This design was run with modified .lib files in place of the original ASAP7 PDK's. Gate delays, capacitances and power were changed (see the excerpt below), so these are not the results of the original ASAP7. The PDK's .lef, .gds and wire RC files are unchanged.

`src/rtl/mem_port_arbiter_pkg.sv`:
```
// Shared types and constants for the fetch / load-store memory port arbiter.
package mem_port_arbiter_pkg;

  typedef enum logic [1:0] {
    ST_IDLE  = 2'b00,
    ST_ISSUE = 2'b01,
    ST_WAIT  = 2'b10,
    ST_RESP  = 2'b11
  } state_t;

  localparam logic [1:0] LS_NONE  = 2'b00;
  localparam logic [1:0] LS_LOAD  = 2'b01;
  localparam logic [1:0] LS_STORE = 2'b10;

  typedef enum logic {
    OWN_IF = 1'b0,
    OWN_LS = 1'b1
  } owner_t;

  // Only the two defined codes count as a request; 2'b11 is ignored.
  function automatic logic ls_pending(input logic [1:0] en);
    return (en == LS_LOAD) || (en == LS_STORE);
  endfunction

  function automatic int cnt_width(input int lat);
    return (lat > 2) ? $clog2(lat) : 1;
  endfunction

endpackage

```
`src/rtl/mem_port_arbiter_rr_arb2.sv`:
```
// Two-way round-robin pick between fetch and load/store, remembering the last winner.
module mem_port_arbiter_rr_arb2
  import mem_port_arbiter_pkg::*;
(
  input  logic clk,
  input  logic reset,
  input  logic req_if,
  input  logic req_ls,
  input  logic update,
  output logic grant,
  output logic owner
);

  logic last_r;

  // Pick the requester that did not win last time when both are pending.
  always_comb begin
    grant = req_if | req_ls;
    if (req_if && req_ls) begin
      owner = (last_r == OWN_IF) ? OWN_LS : OWN_IF;
    end else if (req_ls) begin
      owner = OWN_LS;
    end else begin
      owner = OWN_IF;
    end
  end

  // Last-grant memory; starts at IF so the load/store side wins the first tie.
  always_ff @(posedge clk or negedge reset) begin
    if (!reset) begin
      last_r <= OWN_IF;
    end else if (update) begin
      last_r <= owner;
    end else begin
      last_r <= last_r;
    end
  end

endmodule

```
`src/rtl/mem_port_arbiter.sv`:
```
// Shares one single-port synchronous memory between instruction fetch and load/store,
// one access per grant, with a registered one-cycle acknowledge per completed access.
module mem_port_arbiter
  import mem_port_arbiter_pkg::*;
#(
  parameter int AW      = 16,
  parameter int DW      = 16,
  parameter int MEM_LAT = 1
) (
  input  logic          clk,
  input  logic          reset,
  input  logic          if_req,
  input  logic [AW-1:0] if_addr,
  output logic          if_ack,
  output logic [DW-1:0] if_data,
  input  logic [1:0]    ls_en,
  input  logic [AW-1:0] ls_addr,
  input  logic [DW-1:0] ls_wdata,
  output logic          ls_done,
  output logic [DW-1:0] ls_rdata,
  output logic          mem_en,
  output logic          mem_we,
  output logic [AW-1:0] mem_addr,
  output logic [DW-1:0] mem_wdata,
  input  logic [DW-1:0] mem_rdata,
  output logic          busy
);

  localparam int            CW       = cnt_width(MEM_LAT);
  localparam logic [CW-1:0] CNT_INIT = CW'(MEM_LAT - 32'sd1);
  localparam logic [CW-1:0] CNT_ZERO = {CW{1'b0}};
  localparam logic [CW-1:0] CNT_ONE  = CW'(32'd1);

  state_t        state_r;
  state_t        state_s;
  logic [CW-1:0] cnt_r;
  logic [CW-1:0] cnt_s;
  owner_t        owner_r;
  owner_t        pick_s;
  logic          pick_raw_s;
  logic          we_r;
  logic          grant_s;
  logic          take_s;
  logic          cap_s;
  logic          store_s;
  logic          ls_pend_s;
  logic [AW-1:0] req_addr_s;
  logic [DW-1:0] req_wdata_s;

  logic          mem_en_r;
  logic          mem_we_r;
  logic [AW-1:0] mem_addr_r;
  logic [DW-1:0] mem_wdata_r;
  logic          if_ack_r;
  logic          ls_done_r;
  logic          busy_r;
  logic [DW-1:0] if_data_r;
  logic [DW-1:0] ls_rdata_r;

  assign ls_pend_s = ls_pending(ls_en);
  assign pick_s    = owner_t'(pick_raw_s);

  mem_port_arbiter_rr_arb2 u_arb (
    .clk    (clk),
    .reset  (reset),
    .req_if (if_req),
    .req_ls (ls_pend_s),
    .update (take_s),
    .grant  (grant_s),
    .owner  (pick_raw_s)
  );

  // Access attributes of whichever requester the arbiter currently picks.
  always_comb begin
    store_s     = 1'b0;
    req_addr_s  = {AW{1'b0}};
    req_wdata_s = {DW{1'b0}};
    if (pick_s == OWN_LS) begin
      store_s    = (ls_en == LS_STORE);
      req_addr_s = ls_addr;
      if (ls_en == LS_STORE) begin
        req_wdata_s = ls_wdata;
      end else begin
        req_wdata_s = {DW{1'b0}};
      end
    end else begin
      req_addr_s = if_addr;
    end
  end

  // Next-state logic; grants are only taken from IDLE.
  always_comb begin
    state_s = state_r;
    cnt_s   = cnt_r;
    take_s  = 1'b0;
    cap_s   = 1'b0;
    case (state_r)
      ST_IDLE: begin
        if (grant_s) begin
          state_s = ST_ISSUE;
          take_s  = 1'b1;
        end else begin
          state_s = ST_IDLE;
        end
      end
      ST_ISSUE: begin
        if (we_r) begin
          state_s = ST_RESP;
        end else begin
          state_s = ST_WAIT;
          cnt_s   = CNT_INIT;
        end
      end
      ST_WAIT: begin
        if (cnt_r == CNT_ZERO) begin
          state_s = ST_RESP;
          cap_s   = 1'b1;
        end else begin
          cnt_s = cnt_r - CNT_ONE;
        end
      end
      ST_RESP: begin
        state_s = ST_IDLE;
      end
      default: begin
        state_s = ST_IDLE;
      end
    endcase
  end

  // State, wait counter and the owner/direction of the access in flight.
  always_ff @(posedge clk or negedge reset) begin
    if (!reset) begin
      state_r <= ST_IDLE;
      cnt_r   <= CNT_ZERO;
      owner_r <= OWN_IF;
      we_r    <= 1'b0;
    end else begin
      state_r <= state_s;
      cnt_r   <= cnt_s;
      if (take_s) begin
        owner_r <= pick_s;
        we_r    <= store_s;
      end else begin
        owner_r <= owner_r;
        we_r    <= we_r;
      end
    end
  end

  // Registered outputs; the mem_* registers double as the grant-time address/data latch
  // and are only non-zero during the single ISSUE cycle.
  always_ff @(posedge clk or negedge reset) begin
    if (!reset) begin
      mem_en_r    <= 1'b0;
      mem_we_r    <= 1'b0;
      mem_addr_r  <= {AW{1'b0}};
      mem_wdata_r <= {DW{1'b0}};
      if_ack_r    <= 1'b0;
      ls_done_r   <= 1'b0;
      busy_r      <= 1'b0;
      if_data_r   <= {DW{1'b0}};
      ls_rdata_r  <= {DW{1'b0}};
    end else begin
      mem_en_r    <= take_s;
      mem_we_r    <= take_s & store_s;
      mem_addr_r  <= take_s ? req_addr_s : {AW{1'b0}};
      mem_wdata_r <= take_s ? req_wdata_s : {DW{1'b0}};
      if_ack_r    <= (state_s == ST_RESP) && (owner_r == OWN_IF);
      ls_done_r   <= (state_s == ST_RESP) && (owner_r == OWN_LS);
      busy_r      <= (state_s != ST_IDLE);
      if (cap_s && (owner_r == OWN_IF)) begin
        if_data_r <= mem_rdata;
      end else begin
        if_data_r <= if_data_r;
      end
      if (cap_s && (owner_r == OWN_LS)) begin
        ls_rdata_r <= mem_rdata;
      end else begin
        ls_rdata_r <= ls_rdata_r;
      end
    end
  end

  assign mem_en    = mem_en_r;
  assign mem_we    = mem_we_r;
  assign mem_addr  = mem_addr_r;
  assign mem_wdata = mem_wdata_r;
  assign if_ack    = if_ack_r;
  assign ls_done   = ls_done_r;
  assign busy      = busy_r;
  assign if_data   = if_data_r;
  assign ls_rdata  = ls_rdata_r;

endmodule
```
`config.mk`:
```
export PLATFORM = asap7
export DESIGN_NAME = mem_port_arbiter
export DESIGN_NICKNAME = d
export VERILOG_FILES = /design/src/rtl/mem_port_arbiter_pkg.sv /design/src/rtl/mem_port_arbiter_rr_arb2.sv /design/src/rtl/mem_port_arbiter.sv
export SDC_FILE = /design/constraint.sdc
export NUM_CORES = 1
export LEC_CHECK = 0
export ABC_AREA = 1
export BUFFER_PORTS_ARGS = -buffer_cell BUFx2_ASAP7_75t_R
export CAP_MARGIN = 20
export CORE_MARGIN = 1.5
export CORE_UTILIZATION = 55
export CORNER = TC
export DETAILED_ROUTE_END_ITERATION = 8
export PLACE_DENSITY = 0.9
export SLEW_MARGIN = 5
export SYNTH_ARGS = -nofsm -noshare
export SYNTH_HDL_FRONTEND = slang
export SYNTH_SLANG_ARGS = --single-unit
export TC_NLDM_LIB_FILES = /design/modified/asap7sc7p5t_AO_RVT_TT_nldm_211120.lib /design/modified/asap7sc7p5t_INVBUF_RVT_TT_nldm_220122.lib /design/modified/asap7sc7p5t_OA_RVT_TT_nldm_211120.lib /design/modified/asap7sc7p5t_SIMPLE_RVT_TT_nldm_211120.lib /design/modified/asap7sc7p5t_SEQ_RVT_TT_nldm_220123.lib
```
`constraint.sdc`:
```
# times in ps, capacitances in fF
create_clock -name clk -period 470 [get_ports clk]
set_input_delay 23.5 -clock clk [delete_from_list [all_inputs] [get_ports clk]]
set_output_delay 23.5 -clock clk [all_outputs]
set_load 5 [all_outputs]
```
`asap7_excerpts/config.mk`:
```
# From asap7/config.mk (excerpt)
# A value set with ?= is a default, which the design's own settings replace.
export DONT_USE_CELLS          = *x1p*_ASAP7* *xp*_ASAP7*
export DONT_USE_CELLS          += SDF* ICG*
export MIN_ROUTING_LAYER       ?= M2
export MIN_CLK_ROUTING_LAYER   ?= M4
export MAX_ROUTING_LAYER       ?= M7
```
`asap7_excerpts/tech.lef`:
```
# From asap7/lef/asap7_tech_1x_201209.lef (excerpt)
LAYER M1
  TYPE ROUTING ;
  DIRECTION VERTICAL ;
  PITCH 0.036 ;
  WIDTH 0.018 ;
END M1
LAYER M2
  TYPE ROUTING ;
  DIRECTION HORIZONTAL ;
  WIDTH 0.018 ;
  PITCH 0.045 0.036 ;
END M2
LAYER M3
  TYPE ROUTING ;
  DIRECTION VERTICAL ;
  PITCH 0.036 ;
  WIDTH 0.018 ;
END M3
LAYER M4
  TYPE ROUTING ;
  DIRECTION HORIZONTAL ;
  PITCH 0.048 ;
  WIDTH 0.024 ;
END M4
LAYER M5
  TYPE ROUTING ;
  DIRECTION VERTICAL ;
  PITCH 0.048 ;
  WIDTH 0.024 ;
END M5
LAYER M6
  TYPE ROUTING ;
  DIRECTION HORIZONTAL ;
  PITCH 0.064 ;
  WIDTH 0.032 ;
END M6
LAYER M7
  TYPE ROUTING ;
  DIRECTION VERTICAL ;
  PITCH 0.064 ;
  WIDTH 0.032 ;
  TYPE ROUTING ;
  DIRECTION VERTICAL ;
END M7
# From asap7/lef/asap7sc7p5t_28_R_1x_220121a.lef (excerpt)
SITE asap7sc7p5t
  CLASS CORE ;
  SIZE 0.054 BY 0.270 ;
END asap7sc7p5t
```
`asap7_excerpts/setRC.tcl`:
```
# From asap7/setRC.tcl (excerpt)
# kohm/um and fF/um, for estimates until the routed wires are extracted.
set_layer_rc -layer M2 -resistance 4.62311E-02 -capacitance 1.84542E-01
set_layer_rc -layer M3 -resistance 3.63251E-02 -capacitance 1.53955E-01
set_layer_rc -layer M4 -resistance 2.03083E-02 -capacitance 1.89434E-01
set_layer_rc -layer M5 -resistance 1.93005E-02 -capacitance 1.71593E-01
set_layer_rc -layer M6 -resistance 1.18619E-02 -capacitance 1.76146E-01
set_layer_rc -layer M7 -resistance 1.25311E-02 -capacitance 1.47030E-01
set_wire_rc -signal -resistance 3.23151E-02 -capacitance 1.73323E-01
set_wire_rc -clock -resistance 5.13971E-02 -capacitance 1.44549E-01
```
`asap7_excerpts/modified/cells.lib`:
```
/* modified .lib: these are not the original PDK's values */
/* Excerpt of the modified library that the flow read. It holds, for a selection of cell families,
   the type with the most instances after synthesis of run 1. It also covers part of the worst setup
   path after layout of run 1. Delay tables are given for some arcs of that path, cut to the rows
   and columns near its slews and loads. The other tables are samples, cut to their first index
   points. Units and nominal conditions, the same in each file, are given once. Other cells,
   attributes and tables are omitted. */
/* /design/modified/asap7sc7p5t_AO_RVT_TT_nldm_211120.lib (modified) */
library (asap7sc7p5t_AO_RVT_TT_nldm_211120) {
  delay_model : table_lookup;
  capacitive_load_unit (1,ff);
  leakage_power_unit : "1pW";
  time_unit : "1ps";
  voltage_unit : "1V";
  nom_voltage : 0.7;
  lu_table_template (delay_template_7x7_x1) {
    variable_1 : input_net_transition;
    variable_2 : total_output_net_capacitance;
  }
  power_lut_template (power_template_7x7_x1) {
    variable_1 : input_transition_time;
    variable_2 : total_output_net_capacitance;
  }
  cell (AOI21x1_ASAP7_75t_R) {
    area : 0.11664;
    leakage_power () {
      value : 85.0625;
    }
    pin (Y) {
      direction : output;
      function : "(!A1 * !B) + (!A2 * !B)";
      timing () {
        related_pin : "A1";
        timing_sense : negative_unate;
        timing_type : combinational;
        cell_rise (delay_template_7x7_x1) {
          index_1 ("5, 10, 20");
          index_2 ("0.36, 0.72");
          values ( \
            "7.40159, 8.78578", \
            "8.53137, 9.90243", \
            "10.2171, 11.8676" \
          );
        }
      }
      internal_power () {
        related_pin : "B";
        when : "(!A1 * !A2)";
        rise_power (power_template_7x7_x1) {
          index_1 ("5, 10, 20");
          index_2 ("0.36, 0.72, 1.44");
          values ( \
            "0.415997, 0.422471, 0.430369", \
            "0.406576, 0.414626, 0.42191", \
            "0.406146, 0.406046, 0.408573" \
          );
        }
      }
    }
    pin (A1) {
      direction : input;
      capacitance : 1.4129;
      rise_capacitance : 1.39551;
      fall_capacitance : 1.4129;
    }
    pin (A2) {
      direction : input;
      capacitance : 1.22338;
      rise_capacitance : 1.22338;
      fall_capacitance : 1.22233;
    }
    pin (B) {
      direction : input;
      capacitance : 1.44065;
      rise_capacitance : 1.44065;
      fall_capacitance : 1.43815;
    }
  }
}
/* /design/modified/asap7sc7p5t_INVBUF_RVT_TT_nldm_220122.lib (modified) */
library (asap7sc7p5t_INVBUF_RVT_TT_nldm_211120) {
  lu_table_template (delay_template_7x7_x1) {
    variable_1 : input_net_transition;
    variable_2 : total_output_net_capacitance;
  }
  power_lut_template (power_template_7x7_x1) {
    variable_1 : input_transition_time;
    variable_2 : total_output_net_capacitance;
  }
  cell (BUFx2_ASAP7_75t_R) {
    area : 0.0729;
    leakage_power () {
      value : 133.697;
    }
    pin (Y) {
      direction : output;
      function : "A";
      timing () {
        related_pin : "A";
        timing_sense : positive_unate;
        timing_type : combinational;
        cell_rise (delay_template_7x7_x1) {
          index_1 ("5, 10, 20");
          index_2 ("1.44, 2.88, 5.76");
          values ( \
            "14.3968, 17.2155, 22.2949", \
            "15.9081, 18.6676, 23.84", \
            "18.6545, 21.4326, 26.4895" \
          );
        }
      }
    }
    pin (A) {
      direction : input;
      capacitance : 0.635792;
      rise_capacitance : 0.635792;
      fall_capacitance : 0.635734;
    }
  }
  cell (INVx1_ASAP7_75t_R) {
    area : 0.04374;
    leakage_power () {
      value : 46.5545;
    }
    pin (Y) {
      direction : output;
      function : "!A";
      internal_power () {
        related_pin : "A";
        rise_power (power_template_7x7_x1) {
          index_1 ("5, 10");
          index_2 ("0.72, 1.44, 2.88");
          values ( \
            "0.128871, 0.132242, 0.13452", \
            "0.123211, 0.126392, 0.127366" \
          );
        }
      }
    }
    pin (A) {
      direction : input;
      capacitance : 0.607529;
      rise_capacitance : 0.607529;
      fall_capacitance : 0.607254;
    }
  }
  cell (INVx4_ASAP7_75t_R) {
    area : 0.08748;
    pin (Y) {
      direction : output;
      function : "!A";
      timing () {
        related_pin : "A";
        timing_sense : negative_unate;
        timing_type : combinational;
        cell_fall (delay_template_7x7_x1) {
          index_1 ("40, 80, 160, 320");
          index_2 ("2.88, 5.76");
          values ( \
            "18.5239, 25.4113", \
            "24.1144, 33.6475", \
            "31.1285, 44.1751", \
            "39.2451, 57.2168" \
          );
        }
      }
    }
    pin (A) {
      direction : input;
      capacitance : 2.28972;
      rise_capacitance : 2.28938;
      fall_capacitance : 2.28972;
    }
  }
}
/* /design/modified/asap7sc7p5t_OA_RVT_TT_nldm_211120.lib (modified) */
library (asap7sc7p5t_OA_RVT_TT_nldm_211120) {
  lu_table_template (delay_template_7x7_x1) {
    variable_1 : input_net_transition;
    variable_2 : total_output_net_capacitance;
  }
  cell (OAI21x1_ASAP7_75t_R) {
    area : 0.11664;
    leakage_power () {
      value : 99.4604;
    }
    pin (Y) {
      direction : output;
      function : "(!A1 * !A2) + (!B)";
      timing () {
        related_pin : "A1";
        timing_sense : negative_unate;
        timing_type : combinational;
        cell_rise (delay_template_7x7_x1) {
          index_1 ("5, 10");
          index_2 ("0.72, 1.44");
          values ( \
            "15.0841, 19.2448", \
            "17.299, 21.5014" \
          );
        }
      }
    }
    pin (A1) {
      direction : input;
      capacitance : 1.21252;
      rise_capacitance : 1.21252;
      fall_capacitance : 1.19578;
    }
    pin (A2) {
      direction : input;
      capacitance : 1.03822;
      rise_capacitance : 1.03822;
      fall_capacitance : 1.03814;
    }
    pin (B) {
      direction : input;
      capacitance : 1.36325;
      rise_capacitance : 1.36092;
      fall_capacitance : 1.36325;
    }
  }
}
/* /design/modified/asap7sc7p5t_SIMPLE_RVT_TT_nldm_211120.lib (modified) */
library (asap7sc7p5t_SIMPLE_RVT_TT_nldm_211120) {
  lu_table_template (delay_template_7x7_x1) {
    variable_1 : input_net_transition;
    variable_2 : total_output_net_capacitance;
  }
  cell (NAND2x1_ASAP7_75t_R) {
    area : 0.08748;
    leakage_power () {
      value : 72.9884;
    }
    pin (Y) {
      direction : output;
      function : "(!A) + (!B)";
    }
    pin (A) {
      direction : input;
      capacitance : 1.11891;
      rise_capacitance : 1.11891;
      fall_capacitance : 1.07799;
    }
    pin (B) {
      direction : input;
      capacitance : 1.11907;
      rise_capacitance : 1.11739;
      fall_capacitance : 1.11907;
    }
  }
  cell (NAND2x2_ASAP7_75t_R) {
    area : 0.1458;
    pin (Y) {
      direction : output;
      function : "(!A) + (!B)";
      timing () {
        related_pin : "B";
        timing_sense : negative_unate;
        timing_type : combinational;
        cell_rise (delay_template_7x7_x1) {
          index_1 ("20, 40");
          index_2 ("5.76, 11.52, 23.04, 46.08");
          values ( \
            "21.4333, 32.2872, 53.9365, 96.9018", \
            "28.2772, 39.4911, 60.9444, 103.761" \
          );
        }
      }
    }
    pin (A) {
      direction : input;
      capacitance : 2.17192;
      rise_capacitance : 2.17192;
      fall_capacitance : 2.08772;
    }
    pin (B) {
      direction : input;
      capacitance : 2.30466;
      rise_capacitance : 2.3031;
      fall_capacitance : 2.30466;
    }
  }
  cell (NOR2x1_ASAP7_75t_R) {
    area : 0.08748;
    leakage_power () {
      value : 96.0135;
    }
    pin (Y) {
      direction : output;
      function : "(!A * !B)";
    }
    pin (A) {
      direction : input;
      capacitance : 1.11151;
      rise_capacitance : 1.06975;
      fall_capacitance : 1.11151;
    }
    pin (B) {
      direction : input;
      capacitance : 1.12907;
      rise_capacitance : 1.12907;
      fall_capacitance : 1.12633;
    }
  }
  cell (NOR3x1_ASAP7_75t_R) {
    area : 0.16038;
    pin (Y) {
      direction : output;
      function : "(!A * !B * !C)";
      timing () {
        related_pin : "A";
        timing_sense : negative_unate;
        timing_type : combinational;
        cell_rise (delay_template_7x7_x1) {
          index_1 ("20, 40");
          index_2 ("1.44, 2.88");
          values ( \
            "13.808, 18.6675", \
            "17.2318, 23.4295" \
          );
        }
      }
    }
    pin (A) {
      direction : input;
      capacitance : 1.46058;
      rise_capacitance : 1.46058;
      fall_capacitance : 1.45716;
    }
    pin (B) {
      direction : input;
      capacitance : 1.41881;
      rise_capacitance : 1.36194;
      fall_capacitance : 1.41881;
    }
    pin (C) {
      direction : input;
      capacitance : 1.37107;
      rise_capacitance : 1.30819;
      fall_capacitance : 1.37107;
    }
  }
  cell (TIEHIx1_ASAP7_75t_R) {
    area : 0.04374;
    leakage_power () {
      value : 1.0785;
    }
    pin (H) {
      direction : output;
      function : "1";
    }
  }
  cell (XNOR2x1_ASAP7_75t_R) {
    area : 0.17496;
    leakage_power () {
      value : 223.054;
    }
    pin (Y) {
      direction : output;
      function : "(A * B) + (!A * !B)";
      timing () {
        related_pin : "A";
        timing_sense : positive_unate;
        timing_type : combinational;
        when : "B";
        cell_rise (delay_template_7x7_x1) {
          index_1 ("5, 10, 20");
          index_2 ("0.72, 1.44, 2.88");
          values ( \
            "19.4415, 21.6332, 25.1304", \
            "20.8894, 22.9847, 26.5622", \
            "24.0468, 26.1316, 29.7511" \
          );
        }
      }
    }
    pin (A) {
      direction : input;
      capacitance : 1.47397;
      rise_capacitance : 1.44177;
      fall_capacitance : 1.47397;
    }
    pin (B) {
      direction : input;
      capacitance : 1.47086;
      rise_capacitance : 1.46028;
      fall_capacitance : 1.47086;
    }
  }
}
/* /design/modified/asap7sc7p5t_SEQ_RVT_TT_nldm_220123.lib (modified) */
library (asap7sc7p5t_SEQ_RVT_TT_nldm_220123) {
  lu_table_template (delay_template_7x7) {
    variable_1 : input_net_transition;
    variable_2 : total_output_net_capacitance;
  }
  power_lut_template (passive_power_template_7x1) {
    variable_1 : input_transition_time;
  }
  cell (DFFASRHQNx1_ASAP7_75t_R) {
    area : 0.37908;
    leakage_power () {
      value : 274.127;
    }
    pin (QN) {
      direction : output;
      function : "IQN";
      timing () {
        related_pin : "CLK";
        timing_sense : non_unate;
        timing_type : rising_edge;
        cell_rise (delay_template_7x7) {
          index_1 ("20, 40");
          index_2 ("5.76, 11.52");
          values ( \
            "90.9328, 117.176", \
            "96.9571, 123.174" \
          );
        }
      }
    }
    pin (CLK) {
      direction : input;
      capacitance : 0.472157;
      rise_capacitance : 0.472157;
      fall_capacitance : 0.470318;
      internal_power () {
        when : "(!D * !RESETN * !SETN * !QN)";
        rise_power (passive_power_template_7x1) {
          index_1 ("5, 10, 20");
          values ( \
            "0.437903, 0.433137, 0.425134" \
          );
        }
      }
    }
    pin (D) {
      direction : input;
      capacitance : 0.572913;
      rise_capacitance : 0.572913;
      fall_capacitance : 0.56993;
    }
    pin (RESETN) {
      direction : input;
      capacitance : 0.754586;
      rise_capacitance : 0.754586;
      fall_capacitance : 0.75207;
    }
    pin (SETN) {
      direction : input;
      capacitance : 1.10104;
      rise_capacitance : 1.09878;
      fall_capacitance : 1.10104;
    }
    ff (IQN,IQNN) {
      clear : "!SETN";
      clocked_on : "CLK";
      next_state : "!D";
      preset : "!RESETN";
    }
  }
}
```
(results with the modified .lib)
# Yosys cells after proc, flatten, opt, wreduce, memory -nomap -nowiden
# Index checks and enable logic that the tools add are counted.
[classes]
bitwise = 3
muxes = 20
eq_ne = 7
reduce_logical = 10
addsub = 1
[ops]
columns = ["op", "n"]
rows = [
  ["2-to-1 mux 16 bit", 5],
  ["2-to-1 mux 1 bit", 12],
  ["== test 2 bit, second input constant", 4],
  ["one-hot mux 2 bit (4 select lines)", 1],
  ["logical AND 1 bit", 5],
  ["== test 2 x 1 -> 1 bit, second input constant", 2],
  ["nonzero test 2 bit", 2],
  ["zero test 2 bit", 1],
  ["2-to-1 mux 2 bit", 1],
  ["inequality test 2 bit, second input constant", 1],
  ["one-hot mux 1 bit (2 select lines)", 1],
  ["AND reduction 2 bit", 1],
  ["AND 1 bit", 1],
  ["logical OR 1 bit", 1],
  ["NOT 1 bit", 1],
  ["OR 1 bit", 1],
  ["subtractor 1 bit, second input constant", 1],
]
[totals]
in_bits = 69
ff_bits = 74
out_inout_bits = 69

# Logic depth before layout (Yosys ltp)
# Gate-level depths: netlist of run 1.
[depth]
ltp_word = 7
mapped_depth = 7
ltp_nobuf = 6

# By module
# Synthesis of run 1 repeated with hierarchy kept, for this count alone.
[hier_totals]
cells_unflattened = 374
hier_area_um2 = 55.871
[by_module_without_submodules]
columns = ["mod", "area_per_inst_um2", "cells_per_inst", "instances", "seq_area_each_um2"]
rows = [
  ["mem_port_arbiter", 54.588, 364, 1, 27.673],
  ["mem_port_arbiter_rr_arb2", 1.283, 10, 1, 0.379],
]

# Worst setup path after synthesis of run 1
# No wires, ideal clock.
[synth_path]
path_kind = "flip-flop to flip-flop"
from = "reg u_arb.last_r"
to = "reg mem_addr_r[10], in the netlist mem_addr[10]"
setup_ps = 27.0
path_slack_ps = 206.5
period_less_slack_ps = 263.5
required_time_ps = 443.0
arrival_time_ps = 236.5
stages_incl_launch_ff = 8
path_buffers = 1
path_cell_list = "DFFASRHQNx1 > INVx4 > NAND2x2 > INVx4 > NOR2x2 > BUFx4f > NAND2x1 > AOI21x1"
[synth_between]
elab_chain_len = 4
[synth_lines]
columns = ["element", "line_no", "source"]
rows = [
  ["from (decl)", "mem_port_arbiter_rr_arb2.sv:14", "logic last_r;"],
  ["from (signal assigned)", "mem_port_arbiter_rr_arb2.sv:33", "last_r <= owner;"],
  ["from (signal assigned)", "mem_port_arbiter_rr_arb2.sv:35", "last_r <= last_r;"],
  ["2-to-1 mux 1 bit", "mem_port_arbiter_rr_arb2.sv:20", "owner = (last_r == OWN_IF) ? OWN_LS : OWN_IF;"],
  ["2-to-1 mux 1 bit", "mem_port_arbiter_rr_arb2.sv:19", "if (req_if && req_ls) begin"],
  ["2-to-1 mux 16 bit", "mem_port_arbiter.sv:78", "if (pick_s == OWN_LS) begin"],
  ["2-to-1 mux 16 bit", "mem_port_arbiter.sv:167", "mem_addr_r <= take_s ? req_addr_s : {AW{1'b0}};"],
  ["to (signal assigned)", "mem_port_arbiter.sv:157", "mem_addr_r <= {AW{1'b0}};"],
  ["to (signal assigned)", "mem_port_arbiter.sv:167", ""],
  ["to (decl)", "mem_port_arbiter.sv:52", "logic [AW-1:0] mem_addr_r;"],
]
# No other way between the ends.
# A chain may end at the register's enable or synchronous reset.

# Worst setup path in the final report of run 1
[layout_path]
from = "reg u_arb.last_r"
to = "reg mem_we_r, in the netlist mem_we"
[layout_between]
elab_chain_len = 4
[layout_lines]
columns = ["element", "line_no", "source"]
rows = [
  ["2-to-1 mux 1 bit", "mem_port_arbiter_rr_arb2.sv:20", ""],
  ["2-to-1 mux 1 bit", "mem_port_arbiter_rr_arb2.sv:19", ""],
  ["2-to-1 mux 1 bit", "mem_port_arbiter.sv:78", ""],
  ["AND 1 bit", "mem_port_arbiter.sv:166", "mem_we_r <= take_s & store_s;"],
  ["to (signal assigned)", "mem_port_arbiter.sv:166", ""],
  ["to (decl)", "mem_port_arbiter.sv:51", "logic mem_we_r;"],
]
# No other way between the ends.

# The excerpt's cells in the synthesized netlist of run 1
[synth_cell_usage]
columns = ["cell", "n", "area_um2"]
rows = [
  ["INVx1", 108, 4.724],
  ["DFFASRHQNx1", 73, 27.673],
  ["AOI21x1", 50, 5.832],
  ["NOR2x1", 43, 3.762],
  ["NAND2x1", 23, 2.012],
  ["BUFx2", 9, 0.656],
  ["NAND2x2", 2, 0.292],
  ["INVx4", 2, 0.175],
  ["XNOR2x1", 1, 0.175],
  ["NOR3x1", 1, 0.160],
  ["OAI21x1", 1, 0.117],
  ["TIEHIx1", 1, 0.044],
  ["other types (8)", 34, 3.937],
  ["total", 348, 49.557],
]

# Slew, load and delay along the final worst setup path of run 1
# Extracted parasitics: loads include the wires, and delays are computed at the effective capacitance, not at the whole load.
[layout_launch]
path_kind = "flip-flop to flip-flop"
launch_clk_at_ps = 54.8
[layout_path_arcs]
columns = ["cell", "pins", "edges", "wire_delay_in_ps", "in_slew_ps", "fanout", "load_cap_fF", "cell_delay_ps"]
rows = [
  ["DFFASRHQNx1", "CLK->QN", "rise->rise", 0.0, 32.5, 4, 6.02, 95.7],
  ["INVx4", "A->Y", "rise->fall", 0.5, 72.3, 3, 4.80, 28.8],
  ["NAND2x2", "B->Y", "fall->rise", 0.6, 35.8, 18, 17.74, 47.7],
  ["INVx4", "A->Y", "rise->fall", 1.1, 85.0, 2, 3.86, 27.7],
  ["NOR3x1", "A->Y", "fall->rise", 0.3, 34.3, 1, 2.39, 20.0],
  ["NAND2x2", "B->Y", "rise->fall", 0.2, 27.8, 18, 33.82, 54.7],
  ["INVx2", "A->Y", "fall->rise", 2.0, 111.1, 1, 0.61, 26.2],
]
[layout_path_end]
arrival_time_ps = 360.2
required_time_ps = 503.5
path_slack_ps = 143.3

(results with the modified .lib)
==> flow_metrics.tcl, run 1 <==
set metrics [dict create \
    drcViolationCount 0 \
    num_antenna_cells 0 \
    root_buffer "BUFx2" \
    dpl_cell_area_sq_um 63.90 \
    synth-seq-cells 73 \
    first_global_vias 4134 \
    cts.sinks 73 \
    numCtsBuffers 9 \
    fin_area_sq_um 73.37 \
    whs_ps 1.558 \
    yosys.cell_types.count 20 \
    start_util 0.5713 \
    crit_fanout 18 \
    synth_area_leaders "DFFASRHQNx1, AOI21x1, INVx1, NOR2x1, NAND2x1" \
    dr_total_vias 3930 \
    fin_nets 741 \
    clk_latency_ps 55 \
    antenna_left 0 \
    worstSetupEndpointType "register" \
    io_pins 138 \
    slew_violations 0 \
    peakVddDrop_mv 5.733 \
    hp-class "primary input to register" \
    gp_congestion 0.5292 \
    synthArstFlopShare 1.000 \
    maxSlewHeadroom 0.4075 \
    rows 34 \
    cts_tree "done" \
    core_area_sq_um 86.75 \
    htree_levels 3 \
    die_area_sq_um 156.1 \
    status "completed" \
    grt_max_degree 69 \
    yosysSeqAreaShare 0.5584 \
    drt_iter0_markers 133 \
    maxCapViolCount 0 \
    synthTopCellsByCount "INVx1, DFFASRHQNx1, AOI21x1" \
    power_density_mw_per_mm2 13670 \
    yosysTopAreaCell "DFFASRHQNx1" \
    fillers 365 \
    cts_resized 0 \
    netlist.area_leader.share 0.5584 \
    wl_um 1189 \
    syn_avg_cell_area_sq_um 0.1424 \
    syn_inst 348 \
    worstPathRequired_ps 504 \
    startpoint_type "register" \
    setup_viol 0 \
    ys_warn_count 1 \
    synth_flop_cell "DFFASRHQNx1" \
    slowest_stage "DFFASRHQNx1" \
    clock.fmax_mhz 3061 \
    instances_no_fill 744 \
    cp_cell_sequence "INVx4 > NAND2x2 > INVx4 > NOR3x1 > NAND2x2 > INVx2" \
    leakage_uw 0.04597 \
    finalHoldViolations 0 \
    track_usage 0.09674 \
    cts_buffer_depth 2 \
    rsz0062_at_grt "no" \
    max_stage_delay_ps 96 \
    drtPass1Iterations 4 \
    post-route-util 0.8457 \
    die_w_um 12.49 \
    clkTransAtPathRegs_ps 33 \
    cp.arrival_ps 360 \
    viasPerCell 5.282 \
    dp.cells 617 \
    dp_hpwl_um 824.8 \
    fin_crit_sh 0.6951 \
    grt_first_pass_wirelength_um 1910 \
    die_y_um 12.49 \
    port_buffers 137 \
    synth_most_common_cell "INVx1" \
    tightest_slew_ps 189.6 \
    fin_worst_skew_ps 5.604 \
    setup_tns_ps 0 \
    syn_to_final_growth_pct 48.04 \
    path_class "register to register" \
    wl_per_cell_um 1.598 \
    layout-drive-gt1-share 0.4216 \
    grt.overflow.total 0 \
    fin_crit_ps 326.7 \
    syn_area_sq_um 49.56 \
]
-- per-stage QoR --
step                total power, uW  worst slack [ps]
global route                   1032             129.8
CTS                            1001             142.7
finish                         1003             143.3
detailed placement            883.2             143.9
global placement              874.3             147.6
floorplan                     778.1             206.5
-- routing by layer --
metal / track usage / wire, um / vias up
M2: 0.1696 / 352 / 2026
M3: 0.2177 / 618 / 261
M5: 0.03592 / 68 / 0
M7: 0 / 0 / -
M6: 0 / 0 / 0
M1: - / - / 1566
M4: 0.04690 / 148 / 77
-- cell families after synthesis --
logic type,synth area share
AOI/OAI and AO/OA,0.1500
xor gates and xnor gates,0.006767
buffers and inverters,0.1227
DFF,0.5584
other,0.0008826
and+or+nand+nor,0.1612
-- sequential cells by signal, indices dropped and copies added (netlist names) --
register / cells
ls_rdata: 16
mem_en: 1
mem_addr: 16
if_data: 16
ls_done: 1
u_arb.last_r: 1
state_r: 2
we_r: 1
if_ack: 1
mem_we: 1
mem_wdata: 16
busy: 1
-- power by group --
group	leakage, uW	switching, uW	internal [uW]
clock	0.00136	66.4	36.9
combinational	0.0331	281	161
sequential	0.0116	47.5	410
total	0.0460	395	608
-- placed cells by master, fill, tap and decap left out, drive strengths merged --
master,Yosys,final
AO21,17,17
AOI21,50,50
BUF,12,264
DFFASRHQN,73,73
INV,111,115
NAND2,25,25
NAND3,1,1
NOR2,54,54
NOR3,1,1
OAI21,1,1
TIEHI,1,73
XNOR2,1,1
XOR2,1,1
-- critical path, delay by kind of cell (launching register included) --
| kind | cells | cell delay (ps) |
|---|---|---|
| AND/OR/NAND/NOR | 3 | 122 |
| flip-flops | 1 | 96 |
| buffers and inverters | 3 | 83 |
-- cell type report --
cell class	instances	area, sq um	area share
clock inverters	4	0.3208	0.004372
tie cells	73	3.193	0.04352
clock buffers	11	0.9769	0.01331
inverters	111	4.957	0.06757
well taps	68	1.983	0.02703
repair buffers	253	18.50	0.2522
flip-flops and latches	73	27.67	0.3772
multi-input cells	151	15.76	0.2148
-- worst paths after layout --
| kind | start | end | slack (ps) | cells past startpoint |
|---|---|---|---|---|
| setup / recovery | u_arb.last_r$_DFFE_PN0P_ | mem_we$_DFF_PN0_ | 143 | 6 |
| hold / removal | ls_wdata[14] | mem_wdata[14]$_DFF_PN0_ | 2 | 4 |
| setup reg to reg | u_arb.last_r$_DFFE_PN0P_ | mem_we$_DFF_PN0_ | 143 | 6 |
| hold reg to reg | ls_rdata[0]$_DFFE_PN0P_ | ls_rdata[0]$_DFFE_PN0P_ | 60 | 1 |
| max in group asynchronous | reset | mem_addr[6]$_DFF_PN0_ | 362 | 6 |
| min in group asynchronous | reset | if_data[13]$_DFFE_PN0P_ | 17 | 6 |
-- timing repair --
action	in CTS	in global routing
hold buffers	107	5
setup buffers	0	0
hold endpoints to repair	69	8
Note: power is estimated with default switching activity, not from simulation.
==> inputs of run 2 (changes only) <==
Settings changed: CORE_UTILIZATION 55 to 46, PLACE_DENSITY 0.9 to 0.81.
Clock period 470 ps to 280 ps, I/O delays scaled along.
(results with the modified .lib)
==> flow_metrics.tcl, run 2 (synthesis results as in run 1) <==
set metrics [dict create \
    whs_ps 2.866 \
    maxCapViolCount 0 \
    mostFrequentLayoutCell "BUFx2" \
    syn_to_final_growth_pct 60.52 \
    fin_nets 818 \
    hp-class "primary input to register" \
    track_usage 0.08621 \
    peakVddDrop_mv 11.58 \
    cts.sinks 73 \
    fin_crit_ps 270.6 \
    fin_worst_skew_ps 4.759 \
    io_pins 138 \
    wl_per_cell_um 1.598 \
    drcViolationCount 0 \
    fin_crit_sh 0.9664 \
    start_util 0.4810 \
    dr_total_vias 4439 \
    crit_fanout 16 \
    tightest_slew_ps 96.89 \
    mostFrequentLayoutCells "BUFx2, INVx1, DFFASRHQNx1, TIEHIx1, AOI21x1" \
    dp_hpwl_um 855.5 \
    root_buffer "BUFx2" \
    grt.overflow.total 0 \
    whs_path_depth 5 \
    clk_latency_ps 55 \
    power_density_mw_per_mm2 21790 \
    worstPathRequired_ps 318 \
    status "completed" \
    cts_tree "done" \
    finalHoldViolations 0 \
    numCtsBuffers 9 \
    gp_congestion 0.5319 \
    rows 37 \
    wl_um 1323 \
    clkTransAtPathRegs_ps 29 \
    grt_max_degree 50 \
    drt_iter0_markers 119 \
    rsz0062_at_grt "no" \
    layout-drive-gt1-share 0.4775 \
    setup_viol 0 \
    die_w_um 13.38 \
    die_area_sq_um 179.0 \
    die_y_um 13.38 \
    slew_violations 0 \
    viasPerCell 5.361 \
    first_global_vias 4231 \
    path_class "register to register" \
    cts_buffer_depth 2 \
    worstSetupEndpointType "register" \
    drtPass1Iterations 3 \
    cp.arrival_ps 309 \
    leakage_uw 0.05330 \
    htree_levels 3 \
    core_area_sq_um 103.0 \
    antenna_left 0 \
    worst-r2r-cell-count 8 \
    num_antenna_cells 0 \
    port_buffers 137 \
    grt_first_pass_wirelength_um 1975 \
    clock.fmax_mhz 3696 \
    startpoint_type "register" \
    setup_tns_ps 0 \
    maxSlewHeadroom 0.6972 \
]
[run 2: layer usage]
metal,vias to the layer above,routed length (um),GRT usage
M7,-,0,0
M6,0,0,0
M5,0,56,0.02971
M4,69,180,0.05408
M3,296,680,0.1790
M2,2353,406,0.1598
M1,1721,-,-
[run 2: worst max-delay path: stages, from the launching register on]
cell and delay (ps):
DFFASRHQNx1 80, INVx4 24, NAND2x2 19, INVx4 16, NOR2x2 40, NAND2x1 19
BUFx2 21, AOI21x1 11, BUFx2 18
[run 2: power by group]
part | switching [uW] | total [uW] | internal [uW]
Clock | 107 | 176 | 68.0
Sequential | 79.7 | 767 | 688
Combinational | 486 | 790 | 305
Total | 673 | 1730 | 1060
[run 2: worst paths after layout]
kind                                          start                     end  slack (ps)
setup / recovery           u_arb.last_r$_DFFE_PN0P_  mem_addr[12]$_DFF_PN0_           9
hold / removal                          if_addr[14]  mem_addr[14]$_DFF_PN0_           3
setup reg to reg           u_arb.last_r$_DFFE_PN0P_  mem_addr[12]$_DFF_PN0_           9
hold reg to reg              if_data[9]$_DFFE_PN0P_  if_data[9]$_DFFE_PN0P_          60
max in group asynchronous                     reset        mem_we$_DFF_PN0_         216
min in group asynchronous                     reset  mem_wdata[6]$_DFF_PN0_          13
[run 2: cell type report]
cell class              instances  area [sq um]
inverters                     111         4.957
flip-flops and latches         73         27.67
tie cells                      73         3.193
clock inverters                 4        0.2041
well taps                      74         2.158
repair buffers                330         24.48
multi-input cells             151         15.76
clock buffers                  12         1.123
fillers                       446         23.49
[run 2: repair_timing]
| item | in CTS | in global routing |
|---|---|---|
| resized for setup | 0 | 0 |
| setup buffers | 0 | 1 |
| hold buffers | 131 | 53 |
| endpoints found under the setup margin | 0 | 5 |
| hold endpoints to repair | 90 | 31 |
[run 2: through the flow]
step | instance area, sq um | utilization | setup WS [ps] | total power (uW) | instances
after floorplan | 52.71 | - | 16.51 | 1306 | 420
after global placement | 64.72 | 0.6281 | 31.35 | 1480 | 627
after detailed placement | 64.72 | 0.6281 | 23.31 | 1493 | 627
after CTS | 75.60 | 0.7337 | 14.71 | 1711 | 774
after global routing | 79.55 | 0.7720 | 4.922 | 1786 | 828
final | 79.55 | 0.7720 | 9.410 | 1733 | 828
==> inputs of run 3 (changes only) <==
Settings changed: REMOVE_ABC_BUFFERS set to 1.
(results with the modified .lib)
==> flow_metrics.tcl, run 3 (synthesis results as in run 1) <==
set metrics [dict create \
    port_buffers 137 \
    power_density_mw_per_mm2 21920 \
    cts_buffer_depth 2 \
    dr_total_vias 4296 \
    start_util 0.4810 \
    hp-class "primary input to register" \
    p_switching_uw 670.5 \
    antenna_left 0 \
    fin_crit_sh 0.9703 \
    power.internal_uw 1062 \
    slew_violations 0 \
    rows 37 \
    clkTransAtPathRegs_ps 31 \
    layout-drive-gt1-share 0.4752 \
    peakVddDrop_mv 12.35 \
    power_uw 1733 \
    gp_congestion 0.5391 \
    m2_length_um 376 \
    startpoint "state_r[0]$_DFF_PN0_" \
    r2r_setup_slack_ps 8 \
    grt_max_degree 47 \
    cts_resized 0 \
    swShare 0.3869 \
    post-route-util 0.7672 \
    dp_hpwl_um 848.4 \
    grt_first_pass_wirelength_um 1919 \
    hp-start "ls_en[0]" \
    worstPathRequired_ps 315 \
    grt.overflow.total 0 \
    finalHoldViolations 0 \
    root_buffer "BUFx2" \
    holdBufCountCts 130 \
    setup_viol 0 \
    clk_latency_ps 54 \
    tightest_slew_ps 105.0 \
    worstSetupEndpointType "register" \
    maxCapViolCount 0 \
    mostFrequentLayoutCells "BUFx2, INVx1, DFFASRHQNx1, TIEHIx1, AOI21x1" \
    maxSlewHeadroom 0.6718 \
    wl_um 1243 \
    wl_m4_um 185 \
    cts.sinks 73 \
    die_w_um 13.38 \
    first_global_vias 4162 \
    io_pins 138 \
    die_area_sq_um 179.0 \
    cp.arrival_ps 307 \
    startpoint_type "register" \
    fin_worst_skew_ps 4.460 \
    seqPwrFrac 0.443 \
    fin_nets 809 \
    mostFrequentLayoutCell "BUFx2" \
    power.clock.fraction 0.106 \
    syn_to_final_growth_pct 59.52 \
    viasPerCell 5.245 \
    path_class "register to register" \
    fin_crit_ps 271.7 \
    drt_iter0_markers 72 \
    crit_fanout 32 \
    rsz0062_at_grt "no" \
    core_area_sq_um 103.0 \
    drcViolationCount 0 \
    htree_levels 3 \
    cts_setup_buffers 0 \
    die_y_um 13.38 \
    clock.fmax_mhz 3681 \
    wl_per_cell_um 1.518 \
    r2r_start "state_r[0]$_DFF_PN0_" \
    fillers 463 \
    numCtsBuffers 9 \
    leakage_uw 0.05288 \
    dr_wl_m3_um 605 \
    cts_tree "done" \
    num_antenna_cells 0 \
    combPwrFrac 0.451 \
    drtPass1Iterations 4 \
    track_usage 0.08283 \
    status "completed" \
]
[run 3: cell count changes in the layout (fill, tap and decap cells not counted), sizes merged]
cell  before  now
BUF      342  333
[run 3: worst paths after layout]
kind	to	cells after the start
min in group asynchronous	if_data[1]$_DFFE_PN0P_	6
worst max-delay path	ls_rdata[8]$_DFFE_PN0P_	7
max in group asynchronous	mem_wdata[7]$_DFF_PN0_	7
worst min-delay path	mem_wdata[12]$_DFF_PN0_	4
worst max register to register	ls_rdata[8]$_DFFE_PN0P_	7
worst min register to register	ls_rdata[8]$_DFFE_PN0P_	1
[run 3: cell type report]
class	count	area, sq um	area share
clock buffers	12	1.152	0.01457
multi-input cells	151	15.76	0.1994
flip-flops and latches	73	27.67	0.3501
tie cells	73	3.193	0.04039
well taps	74	2.158	0.02730
inverters	111	4.957	0.06271
repair buffers	321	23.87	0.3019
clock inverters	4	0.2916	0.003689
[run 3: power groups by stage]
stage | Clock (uW) | Combinational (uW) | Sequential [uW]
after floorplan | 0 | 529 | 774
after global placement | 0 | 699 | 782
after detailed placement | 0 | 710 | 785
after CTS | 186 | 766 | 768
after global routing | 196 | 818 | 775
final | 183 | 782 | 768
[run 3: routing by layer]
layer | up-vias | share of wire | GRT usage
M7 | - | 0 | 0
M6 | 0 | 0 | 0
M5 | 0 | 0.060 | 0.03628
M4 | 73 | 0.15 | 0.05210
M3 | 283 | 0.49 | 0.1699
M2 | 2236 | 0.30 | 0.1490
M1 | 1704 | - | -
[run 3: worst max-delay path, cell delays in order (launching register included)]
cell and delay (ps):
DFFASRHQNx1 83, INVx1 30, NOR2x1 27, NAND2x1 21, BUFx6f 34, NOR2x1 16, BUFx2 19, AOI21x1 10
[run 3: stage by stage]
step / hold WS [ps] / setup TNS (ps) / std cells / setup slack (ps) / instance area [sq um]
after floorplan: -8.856 / -2907 / 408 / -80.89 / 51.58
after global placement: 34.91 / 0 / 627 / 31.60 / 64.78
after detailed placement: 35.45 / 0 / 627 / 23.34 / 64.78
after CTS: -26.87 / 0 / 773 / 14.87 / 75.70
after global routing: 0.3589 / 0 / 819 / 1.802 / 79.05
final: 4.080 / 0 / 819 / 8.306 / 79.05
